**src/rtl/rs232_tx_arbiter.sv**
```systemverilog
// Arbiter sharing one 16-bit RS232 serializer between N_REQ requesters plus
// an on-demand link-sync word, with round-robin fairness and an acknowledge timeout.
module rs232_tx_arbiter #(
    parameter int          N_REQ     = 4,
    parameter logic [15:0] SYNC_WORD = 16'hAAAA,
    parameter int          TIMEOUT   = 16
) (
    input  logic                  clk_ref,
    input  logic                  rst,
    input  logic [16*N_REQ-1:0]   req_data_i,
    input  logic [N_REQ-1:0]      req_valid_i,
    output logic [N_REQ-1:0]      req_ready_o,
    input  logic                  sync_req_i,
    input  logic                  link_up_i,
    output logic [15:0]           tx_data_o,
    output logic                  tx_dv_o,
    input  logic                  tx_busy_i,
    output logic [N_REQ-1:0]      grant_o,
    output logic                  sync_sent_o,
    output logic                  timeout_o,
    output logic                  idle_o
);

    localparam int IW = (N_REQ > 1) ? $clog2(N_REQ) : 1;
    localparam int CW = (TIMEOUT > 1) ? $clog2(TIMEOUT) : 1;

    typedef enum logic [1:0] {
        IDLE,
        WAIT_BUSY,
        WAIT_DONE
    } state_t;

    state_t          state, state_n;
    logic            sync_pend;
    logic [IW-1:0]   rr_last;
    logic [CW-1:0]   cnt, cnt_n;

    logic            issue_sync, issue_data, found, timeout_n;
    logic [IW-1:0]   pick, cand;
    logic [N_REQ-1:0] grant_n;
    int              scan;

    // Round-robin scan starting just after the last served requester.
    always_comb begin
        found = 1'b0;
        pick  = '0;
        cand  = '0;
        scan  = 0;
        for (int i = 1; i <= N_REQ; i++) begin
            scan = int'(rr_last) + i;
            if (scan >= N_REQ) scan = scan - N_REQ;
            cand = IW'(scan);
            if (!found && req_valid_i[cand]) begin
                found = 1'b1;
                pick  = cand;
            end
        end
    end

    always_comb begin
        state_n    = state;
        cnt_n      = '0;
        issue_sync = 1'b0;
        issue_data = 1'b0;
        timeout_n  = 1'b0;
        grant_n    = grant_o;
        case (state)
            IDLE: begin
                if (!tx_busy_i) begin
                    if (sync_pend) begin
                        issue_sync = 1'b1;
                    end else if (link_up_i && found) begin
                        issue_data = 1'b1;
                    end
                end
                if (issue_sync) begin
                    grant_n = '0;
                    state_n = WAIT_BUSY;
                end else if (issue_data) begin
                    grant_n       = '0;
                    grant_n[pick] = 1'b1;
                    state_n       = WAIT_BUSY;
                end
            end
            WAIT_BUSY: begin
                cnt_n = cnt + 1'b1;
                if (tx_busy_i) begin
                    state_n = WAIT_DONE;
                end else if (cnt == CW'(TIMEOUT - 1)) begin
                    // Word is dropped, not retried.
                    timeout_n = 1'b1;
                    grant_n   = '0;
                    state_n   = IDLE;
                end
            end
            WAIT_DONE: begin
                if (!tx_busy_i) begin
                    grant_n = '0;
                    state_n = IDLE;
                end
            end
            default: begin
                grant_n = '0;
                state_n = IDLE;
            end
        endcase
    end

    always_ff @(posedge clk_ref) begin
        if (rst) begin
            state       <= IDLE;
            sync_pend   <= 1'b0;
            rr_last     <= IW'(N_REQ - 1);
            cnt         <= '0;
            tx_data_o   <= '0;
            tx_dv_o     <= 1'b0;
            req_ready_o <= '0;
            grant_o     <= '0;
            sync_sent_o <= 1'b0;
            timeout_o   <= 1'b0;
        end else begin
            state       <= state_n;
            sync_pend   <= sync_req_i | (sync_pend & ~issue_sync);
            cnt         <= cnt_n;
            grant_o     <= grant_n;
            tx_dv_o     <= issue_sync | issue_data;
            sync_sent_o <= issue_sync;
            timeout_o   <= timeout_n;
            req_ready_o <= issue_data ? grant_n : '0;
            if (issue_sync) begin
                tx_data_o <= SYNC_WORD;
            end else if (issue_data) begin
                tx_data_o <= req_data_i[16*pick +: 16];
                rr_last   <= pick;
            end
        end
    end

    assign idle_o = (state == IDLE);

endmodule

```
**config.mk**
```make
export PLATFORM = ihp-sg13g2
export DESIGN_NAME = rs232_tx_arbiter
export DESIGN_NICKNAME = d
export VERILOG_FILES = /design/src/rtl/rs232_tx_arbiter.sv
export SDC_FILE = /design/constraint.sdc
export NUM_CORES = 1
export LEC_CHECK = 0
export ABC_CLOCK_PERIOD_IN_PS = 1900
export BUFFER_PORTS_ARGS = -buffer_cell sg13g2_buf_2
export CAP_MARGIN = 0
export CORE_ASPECT_RATIO = 0.75
export CORE_MARGIN = 20
export CORE_UTILIZATION = 35
export DETAILED_ROUTE_END_ITERATION = 7
export HOLD_SLACK_MARGIN = 0.02
export SYNTH_ARGS = -nofsm -noshare
export SYNTH_HDL_FRONTEND = slang
export SYNTH_SLANG_ARGS = --single-unit
```
**constraint.sdc**
```tcl
create_clock -name clk_ref -period 1.9 [get_ports clk_ref]
set_clock_uncertainty 0.05 [all_clocks]
set_input_delay 0.095 -clock clk_ref [delete_from_list [all_inputs] [get_ports clk_ref]]
set_output_delay 0.095 -clock clk_ref [all_outputs]
set_load 0.02 [all_outputs]
```
# ---- Yosys cells after proc, flatten, opt, wreduce, memory -nomap -nowiden
# Cells that the tools add are included.
dict set report classes {
  n_eq_ne 6
  reduce_logical 16
  shift 1
  n_addsub 9
  n_mux 46
  bitwise 6
  n_lt_le_gt_ge 10
}
# op count
set op_table {}
lappend op_table {{$shiftx 64x7->16} 1}
lappend op_table {{$mux 16} 2}
lappend op_table {{$mux 2} 13}
lappend op_table {{$mux 4} 5}
lappend op_table {{$mux 1} 19}
lappend op_table {{$lt 2x3->1 const B} 5}
lappend op_table {{$pmux 4 s3} 1}
lappend op_table {{$ge 3x3->1 const B} 3}
lappend op_table {{$bmux 1 s2} 4}
lappend op_table {{$sub 2x1->2 const B} 4}
lappend op_table {{$add 2x2->3 const B} 2}
lappend op_table {{$pmux 2 s3} 1}
lappend op_table {{$reduce_or 2->1} 3}
lappend op_table {{$logic_and 1x1->1} 5}
lappend op_table {{$add 2x3->4 const B} 1}
lappend op_table {{$add 4x1->4 const B} 1}
lappend op_table {{$eq 4x4->1 const B} 1}
lappend op_table {{$ge 4x3->1 const B} 1}
lappend op_table {{$add 2x1->3 const B} 1}
lappend op_table {{$logic_not 1->1} 3}
lappend op_table {{$ne 3x1->1 const B} 1}
lappend op_table {{$ne 3x3->1 const B} 1}
lappend op_table {{$not 1->1} 3}
lappend op_table {{$reduce_and 3->1} 1}
lappend op_table {{other kinds (11)} 12}
dict set report word_totals {
  reg_bits 36
  in_bits 73
  out_inout_bits 28
  wordCells 105
}

# ---- Depth between registers and ports, before layout
# Gate-level depths: netlist of the first run.
dict set report logic_depth {
  word_depth 23
  ltp_mapped 7
  depth_no_buf 5
}

# ---- Least setup slack after synthesis of the first run
# No wires, ideal clock.
dict set report synth_path {
  path_type {reg-to-reg}
  startpoint {reg rr_last[1]}
  endpoint {reg tx_data_o[2]}
  synth_period_minus_slack_ns 1.142
  required_ns 1.723
  path_slack_ns 0.758
  path_stages_with_launch 7
  arrival_ns 0.965
  setup_time_ns 0.127
  path_buffers 2
  cell_sequence {dfrbpq_1 > mux2_1 > buf_2 > a221oi_1 > buf_2 > mux2_1 > o21ai_1}
}
dict set report synth_between {
  elab_chain_len 21
  elab_cells_between_ends 45
  classes_between {8 x add/sub; 4 x order compare; 1 x shift; 25 x mux; 7 x reduce/logical}
}
# item line
set synth_rtl {}
lappend synth_rtl {{start, declared} 35} ;# logic [IW-1:0] rr_last;
lappend synth_rtl {{start signal, assigned} 113} ;# rr_last <= IW'(N_REQ - 1);
lappend synth_rtl {{start signal, assigned} 134} ;# rr_last <= pick;
lappend synth_rtl {{parallel branches: the longest is 21 deep, another holds $add 2x1->3} --}
lappend synth_rtl {{end signal, assigned} 133} ;# tx_data_o <= req_data_i[16*pick +: 16];
lappend synth_rtl {{end, declared} 15} ;# output logic [15:0] tx_data_o,
# Several ways; the timed one is not identified. The select of a mux whose other input is x is not followed.
# A chain may end at the register's enable or synchronous reset.

# ---- Final worst setup path of the first run
dict set report layout_path {
  startpoint {reg rr_last[1]}
  endpoint {reg tx_data_o[10]}
}
# The elaborated chain is that of the path after synthesis.

==> results of run 1 <==
[what timing repair did]
action,in CTS,in global routing
hold buffers,2,0
hold endpoints to repair,3,0
setup endpoints to repair,0,0
[worst max-delay path: stages (launching register included)]
cell	delay (ns)
dfrbpq_1	0.24
buf_2	0.14
mux2_1	0.24
buf_2	0.15
buf_1	0.16
a221oi_1	0.18
o21ai_1	0.08
a21o_1	0.12
a21oi_1	0.07
[through the flow]
step,utilization [%],instances,setup slack [ns]
after detailed placement,46.1,450,0.366
after floorplan,-,344,0.758
final,47.6,465,0.345
after CTS,47.6,465,0.352
after global routing,47.6,465,0.232
after global placement,46.1,450,0.375
[final timing paths]
path / startpoint / to / slack (ns) / depth (start not counted)
worst max-delay path: rr_last[1] / tx_data_o[10] / 0.35 / 8
worst min register to register: grant_o[3] / grant_o[3] / 0.26 / 1
worst min-delay path: req_data_i[10] / tx_data_o[10] / 0.07 / 3
worst max register to register: rr_last[1] / tx_data_o[10] / 0.35 / 8
[logic make-up after synthesis]
kind of cell	Yosys count
buffers and inverters	53
AO/OA/AOI/OAI	129
XOR/XNOR	4
flip-flops	36
multiplexers	7
other	1
AND/OR/NAND/NOR	79
[area by class of cell]
class	instances	area [µm²]
Sequential cell	36	1760
Inverter	27	147
Fill cell	809	6510
Clock buffer	9	131
Tie cell	36	261
Timing Repair Buffer	134	1180
Multi-Input combinational cell	219	2420
Clock inverter	4	21.8
[registers in the layout, summed over array words and instances (netlist names)]
| register | flops |
|---|---|
| tx_dv_o | 1 |
| rr_last | 2 |
| sync_sent_o | 1 |
| sync_pend | 1 |
| grant_o | 4 |
| timeout_o | 1 |
| req_ready_o | 4 |
| state | 2 |
| cnt | 4 |
| tx_data_o | 16 |
[Yosys cell counts, types with 2 or more instances]
cell,number,share of area [%]
buf_4,3,0.95
a21oi_1,26,5.2
xnor2_1,2,0.63
a221oi_1,39,12
inv_1,27,3.2
nor2b_1,15,3.0
buf_2,10,2.0
xor2_1,2,0.63
nor2_1,11,1.7
dfrbpq_1,36,39
nand4_1,2,0.48
o21ai_1,40,7.9
or2_1,3,0.59
a21o_1,22,6.1
and2_1,6,1.2
nand2b_1,8,1.6
buf_1,12,1.9
mux2_1,7,2.8
and3_1,13,3.6
nand2_1,8,1.3
nor3_1,5,0.99
[cells in the final DEF, fill, tap and decap left out, types with 2 or more instances in the layout]
| master | instances |
|---|---|
| and3_1 | 13 |
| buf_2 | 102 |
| a21o_1 | 22 |
| mux2_1 | 7 |
| or2_1 | 3 |
| buf_1 | 30 |
| nor3_1 | 5 |
| xnor2_1 | 2 |
| o21ai_1 | 40 |
| and2_1 | 6 |
| nor2b_1 | 15 |
| nand4_1 | 2 |
| a21oi_1 | 26 |
| nand2b_1 | 8 |
| buf_4 | 9 |
| nand2_1 | 8 |
| nor2_1 | 11 |
| dfrbpq_1 | 36 |
| tiehi | 36 |
| a221oi_1 | 39 |
| xor2_1 | 2 |
| dlygate4sd3_1 | 2 |
| inv_1 | 31 |
[routing by layer]
layer | vias up | GRT usage [%]
Metal3 | 46 | 12.2
Metal1 | 1434 | -
Metal2 | 1215 | 16.7
Metal5 | - | 0
Metal4 | 0 | 0
[where the power goes]
part           switching, µW  internal, µW
Clock                    180           180
Sequential              19.5          1070
Combinational            206           154
==> results_dict.tcl, run 1 <==
set metrics [dict create \
    cts_root_buffer "buf_4" \
    highest_layer "Metal4" \
    start_util_pct 36.8 \
    cp_max_fo 8 \
    finalSetupTns_ns 0 \
    die_area_um2 23900 \
    finalSetupViolCount 0 \
    syn-cell-area_um2 4580 \
    dpl.hpwl_um 10500 \
    die_w_um 172 \
    worstMarginPinSlew_ns 0.624 \
    numCtsBuffers 9 \
    area_delta_synth_final_pct 29.2 \
    num_io_pins 101 \
    wl_um 12600 \
    via_per_inst 5.80 \
    wl_per_cell_um 27.2 \
    yosysSeqAreaShare_pct 38.5 \
    worstSetupStartpointType "flop" \
    worstPathArrival_ns 1.60 \
    antenna_left 0 \
    synthSimpleGateAreaFrac_pct 16.6 \
    critical_path_class "reg2reg" \
    fmax_mhz 643 \
    period_minus_slack_ns 1.55 \
    cts_tree "built" \
    first_pass_iters 4 \
    vdd_drop_max_mv 5.69 \
    post-route-drc-count 0 \
    n_antenna_cell 0 \
    final_area_um2 5920 \
    syn_area_per_cell_um2 14.8 \
    synth_xor_xnor_area_share_pct 1.27 \
    maxSlewHeadroom_pct 75.1 \
    antenna_found_initial 0 \
    synth_compound_area_share_pct 32.2 \
    synth_comb_area_leader "compound AO/OA/AOI/OAI gates" \
    synth.area.mux_share_pct 2.77 \
    htreeDepth 3 \
    coreArea_um2 12400 \
    synth_flop_cell "dfrbpq_1" \
    tapCellCount 0 \
    drv_fanout 0 \
    status "complete, no violations" \
    clockBufferDepth 2 \
    drive_gt1_share_pct 25.2 \
    hold_viol 0 \
    clock_latency_ns 0.22 \
    drtIter0Drc 150 \
    post_dp_cell_area_um2 5730 \
    crit_required_ns 1.95 \
    nets 536 \
    worstHoldPathType "in2reg" \
    numPortBuffers 100 \
    maxSlewViolCount 0 \
    vias 2695 \
    p_leak_uw 0.424 \
    rsz0062_at_grt "false" \
    total_power_uw 1810 \
    synth_cell_type_count 33 \
    end_kind "flop" \
    overflow 0 \
    synth_cells 309 \
    wl_metal4_um 273 \
    cts_resized 0 \
    num_rows 25 \
    postSynthRegisterBits 36 \
    postCtsSetupRepairBufs 0 \
    grt_pass1_vias 2812 \
    clkSinkCount 36 \
    fin_hold_ws_ns 0.0657 \
    fp.dieH_um 139 \
    clkSlewWorstSetupHoldPaths_ns 0.04 \
    grt_max_degree 9 \
    routed-wl-metal3_um 5980 \
    track_usage_pct 7.12 \
    period_share_pct 81.8 \
    drt-metal2-wl_um 6390 \
    grt_pass1_wl_um 19100 \
    yosysWarnings 1 \
    p_per_area_nw_per_um2 307 \
    drv_cap 0 \
    gp_congestion 0.603 \
]
Power figures use the tool's default switching activity.
==> inputs of run 2 (changes only) <==
--- a/config.mk
+++ b/config.mk
@@ -5,7 +5,7 @@
 export SDC_FILE = /design/constraint.sdc
 export NUM_CORES = 1
 export LEC_CHECK = 0
-export ABC_CLOCK_PERIOD_IN_PS = 1900
+export ABC_CLOCK_PERIOD_IN_PS = 1600
 export BUFFER_PORTS_ARGS = -buffer_cell sg13g2_buf_2
 export CAP_MARGIN = 0
 export CORE_ASPECT_RATIO = 0.75
==> constraint.sdc (replaced) <==
create_clock -name clk_ref -period 1.6 [get_ports clk_ref]
set_clock_uncertainty 0.05 [all_clocks]
set_input_delay 0.08 -clock clk_ref [delete_from_list [all_inputs] [get_ports clk_ref]]
set_output_delay 0.08 -clock clk_ref [all_outputs]
set_load 0.02 [all_outputs]
==> results_dict.tcl, run 2 (synthesis gave the netlist of run 1 again) <==
set metrics [dict create \
    numPortBuffers 100 \
    fin_cells 474 \
    worstPathArrival_ns 1.45 \
    maxSlewHeadroom_pct 83.4 \
    hold_viol 0 \
    gp_congestion 0.591 \
    largest_register_ffs 16 \
    finalSetupTns_ns 0 \
    placedCellCount 459 \
    min_from "req_data_i[30]" \
    end_kind "flop" \
    hold_depth 3 \
    setup.worst_path.start "tx_busy_i" \
    track_usage_pct 7.22 \
    num_rows 25 \
    post-route-drc-count 0 \
    layout_common_cells "100 x buf_2, 41 x buf_1, 40 x o21ai_1" \
    post_dp_cell_area_um2 5790 \
    drv_cap 0 \
    clkSinkCount 36 \
    r2r-start "state[1]" \
    numCtsBuffers 9 \
    status "complete, no violations" \
    finalSetupViolCount 0 \
    layout_commonest_cell "buf_2" \
    routed-wl-metal3_um 5920 \
    highest_layer "Metal4" \
    dpl.hpwl_um 10500 \
    postLayoutCoreUtil_pct 48.1 \
    via_per_inst 5.70 \
    final_area_um2 5980 \
    worstMarginPinSlew_ns 0.417 \
    tapCellCount 0 \
    maxSlewViolCount 0 \
    r2r_slack_ns 0.24 \
    clock_latency_ns 0.22 \
    rsz0062_at_grt "false" \
    drive_gt1_share_pct 24.3 \
    grt_max_degree 9 \
    n_antenna_cell 0 \
    p_per_area_nw_per_um2 361 \
    cts_tree "built" \
    wl_um 12500 \
    seq_area_um2 1760 \
    period_minus_slack_ns 1.40 \
    start_util_pct 36.8 \
    wl_metal4_um 324 \
    worstSetupStartpointType "input pin" \
    cts_root_buffer "buf_4" \
    nFillCells 790 \
    grt_pass1_vias 2940 \
    nets 545 \
    vias 2700 \
    coreArea_um2 12400 \
    critical_path_class "in2reg" \
    die_area_um2 23900 \
    wl_per_cell_um 26.4 \
    area_delta_synth_final_pct 30.5 \
    fmax_mhz 714 \
    largest_register "tx_data_o" \
    fp.dieH_um 139 \
    num_io_pins 101 \
    htreeDepth 3 \
    antenna_found_initial 0 \
    clkSlewWorstSetupHoldPaths_ns 0.04 \
    clockBufferDepth 2 \
    die_w_um 172 \
    r2r_end "tx_data_o[15]" \
    vdd_drop_max_mv 4.59 \
    drtIter0Drc 269 \
    grt_pass1_wl_um 19400 \
    antenna_left 0 \
    drv_fanout 0 \
    worstHoldPathType "in2reg" \
    r2r_cells 5 \
    post-place-ws_ns 0.159 \
    multi_input_comb_area_um2 2420 \
    min_to "tx_data_o[14]" \
    p_leak_uw 0.423 \
    first_pass_iters 4 \
    period_share_pct 87.5 \
    overflow 0 \
    drt-metal2-wl_um 6280 \
    crit_required_ns 1.65 \
    worst_slack_ns 0.200 \
    cp_max_fo 8 \
]
==> run 2: how the worst max path moves through the flow <==
stage | end | slack, ns | cells past startpoint
3_5_place_dp | tx_data_o[3] | 0.16 | 7
5_1_grt | tx_data_o[3] | 0.06 | 7
3_3_place_gp | tx_data_o[15] | 0.25 | 7
2_1_floorplan | tx_data_o[2] | 0.46 | 6
6_report | tx_data_o[15] | 0.20 | 7
4_1_cts | tx_data_o[3] | 0.20 | 5
==> run 2: routing by layer <==
layer / GRT usage, % / up-vias
Metal5: 0 / -
Metal1: - / 1451
Metal3: 12.3 / 69
Metal2: 16.9 / 1180
Metal4: 0.0939 / 0
==> run 2: through the flow <==
step	power (µW)	hold slack, ns
after floorplan	1570	0.0887
after global placement	1730	0.189
after detailed placement	1740	0.190
after CTS	2170	0.0311
after global routing	2250	0.0320
final	2160	0.0460
==> run 2: what timing repair did <==
item	CTS	global route
setup buffers	0	0
hold endpoints to repair	4	0
gates resized for setup	0	0
hold buffers	2	0
==> run 2: report_power, final <==
part / total (µW) / switching, µW / internal (µW)
sequential: 1300 / 24.5 / 1280
clock: 430 / 217 / 213
combinational: 428 / 242 / 185
==> run 2: layout make-up <==
class | instances | area share (%)
Inverter | 27 | 2.46
Multi-Input combinational cell | 219 | 40.4
Timing Repair Buffer | 143 | 20.7
Tie cell | 36 | 4.37
Sequential cell | 36 | 29.5
Clock buffer | 9 | 2.19
Clock inverter | 4 | 0.364
==> run 2: critical path: stages <==
cell	delay, ns
dlygate4sd3_1	0.37
buf_2	0.10
nor3_2	0.12
nand4_1	0.31
buf_1	0.22
a221oi_1	0.15
a21oi_1	0.10
==> inputs of run 3 (changes only) <==
--- a/config.mk
+++ b/config.mk
@@ -6,12 +6,12 @@
 export NUM_CORES = 1
 export LEC_CHECK = 0
 export ABC_CLOCK_PERIOD_IN_PS = 1600
-export BUFFER_PORTS_ARGS = -buffer_cell sg13g2_buf_2
 export CAP_MARGIN = 0
 export CORE_ASPECT_RATIO = 0.75
 export CORE_MARGIN = 20
 export CORE_UTILIZATION = 35
 export DETAILED_ROUTE_END_ITERATION = 7
+export DONT_BUFFER_PORTS = 1
 export HOLD_SLACK_MARGIN = 0.02
 export SYNTH_ARGS = -nofsm -noshare
 export SYNTH_HDL_FRONTEND = slang
==> results_dict.tcl, run 3 (synthesis gave the netlist of run 1 again) <==
set metrics [dict create \
    cpMaxStageDelayCell "dfrbpq_1" \
    p_per_area_nw_per_um2 377 \
    nFillCells 759 \
    maxSlewHeadroom_pct 84.5 \
    placedCellCount 346 \
    die_area_um2 23900 \
    critical_path_class "reg2reg" \
    first_pass_iters 4 \
    fin_hold_ws_ns 0.0315 \
    postLayoutCoreUtil_pct 45.0 \
    hold_buffers 37 \
    critPathTopFamily "buffers and inverters" \
    area_delta_synth_final_pct 22.2 \
    worstHoldPathType "in2reg" \
    num_rows 25 \
    layout_commonest_cell "o21ai_1" \
    p_leak_uw 0.455 \
    numCtsBuffers 9 \
    fmax_mhz 723 \
    antenna_found_initial 0 \
    total_power_uw 2110 \
    overflow 0 \
    numPortBuffers 0 \
    grt_max_degree 31 \
    period_share_pct 86.4 \
    clockBufferDepth 2 \
    wl_um 12400 \
    grt_pass1_vias 2537 \
    grt.busiest_layer "Metal2" \
    fp.dieH_um 139 \
    period_minus_slack_ns 1.38 \
    hold_viol 0 \
    drt-metal2-wl_um 6350 \
    metal3_usage_pct 11.7 \
    num_io_pins 101 \
    end_kind "flop" \
    clkSinkCount 36 \
    vias 2513 \
    post-route-drc-count 0 \
    cp_max_fo 8 \
    crit_buf_inv 2 \
    layout_common_cells "40 x o21ai_1, 39 x a221oi_1, 39 x dlygate4sd3_1" \
    clock_latency_ns 0.22 \
    vdd_drop_max_mv 3.19 \
    crit_required_ns 1.64 \
    worstSetupStartpointType "flop" \
    worstPathArrival_ns 1.43 \
    wl_per_cell_um 31.2 \
    start_util_pct 36.8 \
    fin_cells 398 \
    rsz0062_at_grt "false" \
    track_usage_pct 7.05 \
    crit_path_cell_trace "buf_1 -> nand2_1 -> a21oi_1 -> nand2_1 -> buf_8 -> a21o_1 -> a21oi_1" \
    seq_area_um2 1760 \
    largest_register_ffs 16 \
    wl_metal4_um 248 \
    drv_cap 0 \
    finalSetupTns_ns 0 \
    grt_pass1_wl_um 18700 \
    status "complete, no violations" \
    n_antenna_cell 0 \
    htreeDepth 3 \
    multi_input_comb_area_um2 2420 \
    routed-wl-metal3_um 5810 \
    cts_root_buffer "buf_4" \
    postCtsSetupRepairBufs 0 \
    clkSlewWorstSetupHoldPaths_ns 0.04 \
    largest_register "tx_data_o" \
    drv_fanout 0 \
    maxSlewViolCount 0 \
    via_per_inst 6.31 \
    grtUsagemetal4_pct 0.113 \
    cpPeakStageDelay_ns 0.27 \
    worstMarginPinSlew_ns 0.388 \
    cts_resized 0 \
    drtIter0Drc 130 \
    tapCellCount 0 \
    cts_tree "built" \
    die_w_um 172 \
    dpl.hpwl_um 9690 \
    nets 469 \
    grt_use_metal2_pct 16.9 \
    antenna_left 0 \
    finalSetupViolCount 0 \
    gp_congestion 0.598 \
    drive_gt1_share_pct 4.02 \
    coreArea_um2 12400 \
]
run 3: stage by stage:
step | cell area, µm² | setup slack (ns)
floorplan | 4830 | 0.458
finish | 5600 | 0.217
CTS | 5560 | 0.217
global placement | 4810 | 0.285
global route | 5600 | 0.0886
detailed placement | 4810 | 0.239
run 3: cell type report:
class,count,share of cell area (%)
clock inverter,4,0.389
timing repair buffer,67,15.3
multi-input combinational,219,43.2
inverter,27,2.63
clock buffer,9,2.33
tie,36,4.67
sequential,36,31.5
run 3: path summary, 6_finish.rpt:
kind,from,to,slack (ns),cells after the start
worst max register to register,rr_last[1],tx_data_o[10],0.22,7
worst min register to register,cnt[0],cnt[0],0.27,1
worst min-delay path,req_data_i[19],tx_data_o[3],0.03,2
worst max-delay path,rr_last[1],tx_data_o[10],0.22,7
run 3: routing by layer:
metal   up-vias  share of wire, %
Metal1     1296                 -
Metal3       55                47
Metal2     1162                51
Metal5        -                 0
Metal4        0               2.0
run 3: report_power, final:
| group | switching, µW | internal [µW] |
|---|---|---|
| clock network | 216 | 214 |
| logic | 178 | 166 |
| registers | 60.8 | 1280 |
| total | 455 | 1660 |
